<file path="src/rtl/shift_reg_univ.sv">
// -----------------------------------------------------------------------------
// shift_reg_univ
//   WIDTH-bit multi-mode storage/shift register with complementary outputs.
//   Operations (selected by i_mode while i_enable is low):
//     000 HOLD, 001 LOAD, 010 SHL, 011 SHR (logical), 100 ASR,
//     101 ROL, 110 ROR, 111 INV.
//   Logical shifts fill with i_sin; ASR fills with the old MSB. o_sout keeps
//   the last bit pushed out by the most recent shift that actually moved bits.
//
// Ports:
//   i_clck    clock, all state changes on the rising edge
//   i_reset   synchronous active-high reset, overrides everything
//   i_enable  active-low enable (1 = hold all state)
//   i_mode    operation select
//   i_d       parallel load data
//   i_amt     shift/rotate amount
//   i_sin     serial fill bit for logical shifts
//   q         register contents
//   qbar      registered complement of q
//   o_sout    last bit shifted out
//   o_zero    combinational, high when q is all zeros
// -----------------------------------------------------------------------------
module shift_reg_univ #(
  parameter int               WIDTH       = 8,
  parameter int               AMT_W       = 3,
  parameter logic [WIDTH-1:0] RESET_VALUE = '0
) (
  input  logic             i_clck,
  input  logic             i_reset,
  input  logic             i_enable,
  input  logic [2:0]       i_mode,
  input  logic [WIDTH-1:0] i_d,
  input  logic [AMT_W-1:0] i_amt,
  input  logic             i_sin,
  output logic [WIDTH-1:0] q,
  output logic [WIDTH-1:0] qbar,
  output logic             o_sout,
  output logic             o_zero
);

  localparam logic [2:0] M_HOLD = 3'b000;
  localparam logic [2:0] M_LOAD = 3'b001;
  localparam logic [2:0] M_SHL  = 3'b010;
  localparam logic [2:0] M_SHR  = 3'b011;
  localparam logic [2:0] M_ASR  = 3'b100;
  localparam logic [2:0] M_ROL  = 3'b101;
  localparam logic [2:0] M_ROR  = 3'b110;
  localparam logic [2:0] M_INV  = 3'b111;

  int               amt_n;     // amount as an integer
  int               rot_n;     // amount reduced mod WIDTH for rotates
  logic             amt_big;   // amount >= WIDTH (non power-of-two widths only)
  logic [WIDTH-1:0] shl_v, shr_v, asr_v, rol_v, ror_v;
  logic             shl_bit, shr_bit;
  logic [WIDTH-1:0] q_nxt;
  logic             sout_nxt;

  // Candidate results for every shape, built bit by bit from the current q.
  // i_amt < 2*WIDTH always holds, so one conditional subtract gives mod WIDTH.
  always_comb begin
    amt_n   = int'(i_amt);
    amt_big = (amt_n >= WIDTH);
    rot_n   = amt_big ? (amt_n - WIDTH) : amt_n;
    shl_v   = '0;
    shr_v   = '0;
    asr_v   = '0;
    rol_v   = '0;
    ror_v   = '0;
    shl_bit = 1'b0;
    shr_bit = 1'b0;
    for (int i = 0; i < WIDTH; i++) begin
      shl_v[i] = (i >= amt_n)         ? q[i - amt_n] : i_sin;
      shr_v[i] = (i + amt_n < WIDTH)  ? q[i + amt_n] : i_sin;
      asr_v[i] = (i + amt_n < WIDTH)  ? q[i + amt_n] : q[WIDTH-1];
      rol_v[i] = q[(i - rot_n + WIDTH) % WIDTH];
      ror_v[i] = q[(i + rot_n) % WIDTH];
      // Last bit leaving the MSB end (SHL) or LSB end (SHR/ASR).
      if (i == WIDTH - amt_n) shl_bit = q[i];
      if (i == amt_n - 1)     shr_bit = q[i];
    end
  end

  // Next-state selection. With i_enable high nothing below is consulted, so
  // unknown mode/data/amount inputs cannot reach q.
  always_comb begin
    q_nxt    = q;
    sout_nxt = o_sout;
    if (!i_enable) begin
      case (i_mode)
        M_HOLD: ;
        M_LOAD: q_nxt = i_d;
        M_SHL: begin
          if (amt_big) begin
            q_nxt    = {WIDTH{i_sin}};
            sout_nxt = 1'b0;
          end else if (amt_n != 0) begin
            q_nxt    = shl_v;
            sout_nxt = shl_bit;
          end
        end
        M_SHR: begin
          if (amt_big) begin
            q_nxt    = {WIDTH{i_sin}};
            sout_nxt = 1'b0;
          end else if (amt_n != 0) begin
            q_nxt    = shr_v;
            sout_nxt = shr_bit;
          end
        end
        M_ASR: begin
          if (amt_big) begin
            q_nxt    = {WIDTH{q[WIDTH-1]}};
            sout_nxt = 1'b0;
          end else if (amt_n != 0) begin
            q_nxt    = asr_v;
            sout_nxt = shr_bit;
          end
        end
        M_ROL:   q_nxt = rol_v;
        M_ROR:   q_nxt = ror_v;
        M_INV:   q_nxt = ~q;
        default: ;
      endcase
    end
  end

  // qbar is always loaded from the same source as q, so it can never drift.
  always_ff @(posedge i_clck) begin
    if (i_reset) begin
      q      <= RESET_VALUE;
      qbar   <= ~RESET_VALUE;
      o_sout <= 1'b0;
    end else begin
      q      <= q_nxt;
      qbar   <= ~q_nxt;
      o_sout <= sout_nxt;
    end
  end

  assign o_zero = (q == '0);

endmodule

</file>
<file path="config.mk">
export PLATFORM = ihp-sg13g2
export DESIGN_NAME = shift_reg_univ
export DESIGN_NICKNAME = d
export VERILOG_FILES = /design/src/rtl/shift_reg_univ.sv
export SDC_FILE = /design/constraint.sdc
export NUM_CORES = 1
export LEC_CHECK = 0
export ABC_CLOCK_PERIOD_IN_PS = 1400
export BUFFER_PORTS_ARGS = -buffer_cell sg13g2_buf_4
export CORE_MARGIN = 17
export CORE_UTILIZATION = 60
export DETAILED_ROUTE_END_ITERATION = 10
export PLACE_DENSITY_LB_ADDON = 0.2
export SLEW_MARGIN = 20
export SYNTH_ARGS = -nofsm -noshare
export SYNTH_HDL_FRONTEND = slang
export SYNTH_SLANG_ARGS = --single-unit
</file>
<file path="constraint.sdc">
create_clock -name i_clck -period 1.4 [get_ports i_clck]
set_input_delay 0.07 -clock i_clck [delete_from_list [all_inputs] [get_ports i_clck]]
set_output_delay 0.07 -clock i_clck [all_outputs]
set_load 0.005 [all_outputs]
</file>
==> results of run 1 <==
[layout by cell type (no fill, tap or decap), types with 2 or more instances in the layout]
master    count
inv_1        16
tiehi        17
mux2_1       28
nand4_1       6
buf_8         3
and3_1        4
xnor2_1       2
nor4_1        4
and2_1       13
mux4_1       13
nor2b_1      10
nor3_1        7
nand2_1      22
buf_2         7
dfrbpq_1     17
nand2b_1      6
buf_4        41
inv_2         2
nand3_1       9
nand3b_1      3
nor2_1        8
buf_1        36
a21oi_1      18
o21ai_1      19
a221oi_1     13
a22oi_1       7
a21o_1       18
[path summary, 6_finish.rpt]
| kind | startpoint | endpoint | slack [ns] | cells past startpoint |
|---|---|---|---|---|
| setup / recovery | q[7] | qbar[4] | 0.11 | 6 |
| hold / removal | i_reset | o_sout | 0.09 | 4 |
| setup reg to reg | q[7] | qbar[4] | 0.11 | 6 |
| hold reg to reg | o_sout | o_sout | 0.34 | 2 |
[stage by stage]
stage,instance area [um2],total power (W)
6_report,4820,0.00144
5_1_grt,4820,0.00151
4_1_cts,4820,0.00144
3_5_place_dp,4730,0.00118
3_3_place_gp,4730,0.00117
2_1_floorplan,4140,0.00102
[area by class of cell]
cell class | instances | area share
flip-flops and latches | 17 | 0.173
clock inverters | 3 | 0.00339
inverters | 15 | 0.0177
clock buffers | 5 | 0.0151
multi-input cells | 217 | 0.575
repair buffers | 82 | 0.190
tie cells | 17 | 0.0256
[worst max-delay path, cell delays in order, from the launching register on]
cell,delay [ns]
dfrbpq_1,0.24
buf_4,0.13
mux2_1,0.14
mux2_1,0.14
mux2_1,0.12
a221oi_1,0.24
a21o_1,0.16
[registers in the layout, summed over array words and instances (netlist names)]
register	flops
q	8
o_sout	1
qbar	8
[kinds of logic (layout without fill, tap and decap cells)]
kind of cell / Yosys count / after routing
xor+xnor: 2 / 2
buf+inv: 41 / 105
mux: 41 / 41
other cells: 1 / 17
flops: 17 / 17
simple gates: 99 / 99
compound gates: 75 / 75
[metal layers]
layer | global-route usage | wire, um | vias up | share of wire
Metal4 | 0.00494 | 888 | 2 | 0.090
Metal3 | 0.149 | 4220 | 168 | 0.43
Metal1 | - | - | 1185 | -
Metal2 | 0.272 | 4750 | 1107 | 0.48
Metal5 | 0 | 8 | - | 0.00081
[power by group through the flow]
stage	Combinational (W)	Sequential (W)	Clock, W
2_1_floorplan	0.000327	0.000689	0
6_report	0.000489	0.000693	0.000257
5_1_grt	0.000526	0.000695	0.000286
3_3_place_gp	0.000471	0.000698	0
4_1_cts	0.000482	0.000693	0.000266
3_5_place_dp	0.000479	0.000700	0
==> impl_results.md, run 1 <==
* Vias in the first global route at 2,375
* Startpoint Class: flip-flop
* Share of cells above drive strength 1 at 0.160
* Antenna violations before repair at 0
* Final hold viol count at 0
* GPL Wtd Cong at 0.520
* Flop pwr share at 0.481
* Total gr overflow at 0
* Internal power at around 0.0011 W
* Clk sinks at 17
* Dpl cells at 348
* ANT nets after route at 0
* Row Count at 21
* Switching power at 0.000378 W
* # H-tree levels at 2
* Status: completed
* Worst VDD drop at 3510 uV
* Largest family of logic cells by synthesized area: multiplexers
* Vias/cell at 6.92
* DRT iter0 DRCs at 276
* Remaining DRCs at 0
* Nets at 373
* Power share of the combinational group at 0.340
* Buffers added on ports at 35
* First-pass GRT wire length at 15,800 um
* Root Buffer: buf_4
* Fin Hold WS at 0.0906 ns
* Hold buffer count at CTS at 0
* Largest net degree at the start of global routing at 9
* Top_reg_cell synth: dfrbpq_1
* Synth Register Bits at 17
* Tmin final at roughly 1.3 ns
* Fmax at between 700 and 800 MHz
* Slew Viols, Final at 0
* Io pins at 36
* Final setup violation count at 0
* Synth Cell Area at ~4000 um2
* Synth cell types at 35
* Die span in x at 116 um
* Most frequent cell after synthesis: mux2_1
* Non-filler cells, final at 356
* Avg WL per Cell at ~28 um
* Final Util at 0.744
* Max-fanout violation count at 0
* Post-synthesis xor/xnor area fraction at 0.00721
* Unrepaired setup endpoints after global routing: false
* Area Overhead vs Synth at 19.7%
* Die area at 13,400 um2
* Routed vias at 2,462
* Core box area at 6480 um2
* Crit end category: flip-flop
* Compound-Gate Fraction of Synth Area at 0.206
* Crit Path Max Fanout at 7
* Top cells by area, synth: dfrbpq_1 21%, mux2_1 13%, mux4_1 12%
* Yosys top cell area share at 0.207
* Power Density at 299 nW/um2
* Total global-route track usage at 0.102
* Leakage at between 100 and 150 nW
* Footprint of the multi-input gates at 2770 um2
* Maximum clock insertion buffer count at 2
* Die height at 116 um
* Worst rel slew slack at 0.853
* Worst-Skew Late Latency at 0.19 ns
* Post-synthesis simple-gate area fraction at 0.226
* Synth warn at 1
* Clock skew at around 0.0054 ns
* Post-synthesis sequential area ratio at 0.207
* Post-CTS Setup Inserts at 0
* Hpwl dp at 8140 um
* # resized after CTS at 0
* Max cap viols at 0
* CTS tree: built
* Setup slack after layout at 0.109 ns
* CTS Buf Count at 5
* Slew at the pin closest to its max-slew limit at 0.369 ns
* Sequential cell area at 833 um2
* Multiplexer share of the synthesized area at 0.249
* Clk network pwr share at 0.179
* Critical path class: flip-flop to flip-flop
* Worst-path clk slew at 0.04 ns
* Switching share of power at 0.263
* Initial core utilization at 0.622
* Tap Cells at 0
* Placement Setup Slack at 0.134 ns
* Worst EP required at 1.47 ns
* Mean Syn Cell Area at between 10 and 15 um2
* Number of diodes at 0
* Fillcell total at slightly below 300
* Setup TNS Final at 0 ns
* Hold WC Path Type: input pin to flip-flop
* Library cell with the largest summed area after synthesis: dfrbpq_1
* DRT Wirelength at 9870 um
* CP arrival at 1.36 ns
* Post-synth top cells: 28 x mux2_1, 22 x nand2_1, 19 x o21ai_1, 18 x a21o_1, 18 x a21oi_1
* Drt first pass iters at 4
* Final worst-path cycle share at 0.922
* Cells after synthesis at 276
No activity file was read; power rests on OpenSTA's default activity.
==> inputs of run 2 (changes only) <==
- RECOVER_POWER: default -> 100
==> run 2 against run 1 <==
Net effect: utilization is the same; die area is the same; flip-flop and latch count is the same; worst setup slack lost 0.00099 ns; combinational power shrank 1%; highest routed layer unchanged.
==> impl_results.md, run 2 (same netlist as run 1, synthesis figures left out) <==
* CTS Buf Count at 5 (unchanged)
* Largest net degree at the start of global routing at 9 (unchanged)
* Slew Viols, Final at 0 (unchanged)
* Antenna violations before repair at 0 (unchanged)
* Critical path class: flip-flop to flip-flop
* Startpoint Class: flip-flop
* First-pass GRT wire length at 15,800 um (unchanged)
* Clock skew at 0.00537 ns (-0.0000147 ns)
* ANT nets after route at 0 (unchanged)
* Number of diodes at 0 (unchanged)
* Footprint of the multi-input gates at 2770 um2 (unchanged)
* # H-tree levels at 2 (unchanged)
* Fmax at 774 MHz (about the same)
* Remaining DRCs at 0 (unchanged)
* GPL Wtd Cong at 0.520 (unchanged)
* Hold WC Path Type: input pin to flip-flop
* Worst VDD drop at 3500 uV (-0.22%)
* Final hold viol count at 0 (unchanged)
* Die span in x at 116 um (unchanged)
* Internal power at 0.00105 W (-0.58%)
* Worst rel slew slack at 0.856 (+0.00288)
* Leading cell type in the layout, fill and taps excluded: buf_1
* Placement Setup Slack at 0.134 ns (unchanged)
* Status: completed
* Tap Cells at 0 (unchanged)
* Post-CTS Setup Inserts at 0 (unchanged)
* Avg WL per Cell at 27.9 um (+0.46%)
* Share of cells above drive strength 1 at 0.112 (-0.0478)
* Hold buffer count at CTS at 0 (unchanged)
* Final worst-path cycle share at 0.923 (about the same)
* Fillcell total at 293 (unchanged)
* Die area at 13,400 um2 (unchanged)
* Crit end category: flip-flop
* Initial core utilization at 0.622 (unchanged)
* Clk sinks at 17 (unchanged)
* Tmin final at 1.29 ns (+0.000995 ns)
* Routed vias at 2,450 (-0.49%)
* Hpwl dp at 8140 um (unchanged)
* Area Overhead vs Synth at 19.7% (unchanged)
* Fin Hold WS at 0.0906 ns (-0.0000441 ns)
* Die height at 116 um (unchanged)
* CP arrival at 1.36 ns (about the same)
* Setup slack after layout at 0.108 ns (-0.000995 ns)
* Row Count at 21 (unchanged)
* Nets at 373 (unchanged)
* DRT Wirelength at 9920 um (+0.46%)
* Max-fanout violation count at 0 (unchanged)
* Io pins at 36 (unchanged)
* Clk network pwr share at 0.180 (about the same)
* Final setup violation count at 0 (unchanged)
* Vias in the first global route at 2,375 (unchanged)
* Largest registers: q: 8 flops, qbar: 8 flops, o_sout: 1 flops
* Vias/cell at 6.88 (-0.49%)
* Most frequent cells in the layout: 36 x buf_1, 28 x mux2_1, 24 x buf_4, 22 x nand2_1, 19 x o21ai_1
* Sequential cell area at 833 um2 (unchanged)
* Switching share of power at 0.263 (+0.000494)
* DRT iter0 DRCs at 260 (-5.8%)
* Setup TNS Final at 0 ns (unchanged)
* Crit Path Max Fanout at 7 (unchanged)
* Drt first pass iters at 4 (unchanged)
* Buffers added on ports at 35 (unchanged)
* Total gr overflow at 0 (unchanged)
* Slew at the pin closest to its max-slew limit at 0.361 ns (-0.00722 ns)
* Leakage at 135 nW (-1.8%)
* Root Buffer: buf_4
* Switching power at 0.000377 W (-0.33%)
* Total global-route track usage at 0.102 (unchanged)
* Flop pwr share at 0.483 (+0.002)
* Unrepaired setup endpoints after global routing: false
* CTS tree: built
* Worst-Skew Late Latency at 0.19 ns (about the same)
* Worst EP required at 1.47 ns (about the same)
* # resized after CTS at 0 (unchanged)
* Max cap viols at 0 (unchanged)
* Power share of the combinational group at 0.337 (-0.003)
* Core box area at 6480 um2 (unchanged)
* Maximum clock insertion buffer count at 2 (unchanged)
* Final Util at 0.744 (unchanged)
* Worst-path clk slew at 0.04 ns (about the same)
* Power Density at 297 nW/um2 (-0.52%)
==> run 2: final cells by class <==
type                       instances  area share
clock buffer                       5      0.0151
timing repair buffer              82       0.190
multi-input combinational        217       0.575
clock inverter                     3     0.00339
inverter                          15      0.0177
tie                               17      0.0256
sequential                        17       0.173
==> run 2: final timing paths <==
path	from	end	slack, ns	depth (start not counted)
worst max-delay path	q[7]	qbar[4]	0.11	6
worst min-delay path	i_reset	o_sout	0.09	4
worst max register to register	q[7]	qbar[4]	0.11	6
worst min register to register	o_sout	o_sout	0.33	2
==> run 2: power by group through the flow <==
stage	clock (W)	sequential (W)	combinational, W
6_report	0.000258	0.000691	0.000483
5_1_grt	0.000286	0.000693	0.000519
4_1_cts	0.000266	0.000693	0.000482
3_5_place_dp	0	0.000700	0.000479
3_3_place_gp	0	0.000698	0.000471
2_1_floorplan	0	0.000689	0.000327
==> run 2: critical path, cell delays in order (launching register included) <==
cell and delay, ns:
dfrbpq_1 0.24, buf_4 0.13, mux2_1 0.14, mux2_1 0.14
mux2_1 0.12, a221oi_1 0.24, a21o_1 0.16
==> run 2: per-stage QoR <==
stage | cells | instance area (um2) | power [W]
after floorplan | 292 | 4140 | 0.00102
after global placement | 348 | 4730 | 0.00117
after detailed placement | 348 | 4730 | 0.00118
after CTS | 356 | 4820 | 0.00144
after global routing | 356 | 4820 | 0.00150
final | 356 | 4820 | 0.00143
==> run 2: routing by layer <==
| layer | share of wire | wire length (um) | track usage | up-vias |
|---|---|---|---|---|
| Metal5 | 0.00091 | 9 | 0 | - |
| Metal4 | 0.077 | 759 | 0.00494 | 2 |
| Metal3 | 0.43 | 4260 | 0.149 | 139 |
| Metal2 | 0.49 | 4890 | 0.272 | 1123 |
| Metal1 | - | - | - | 1186 |
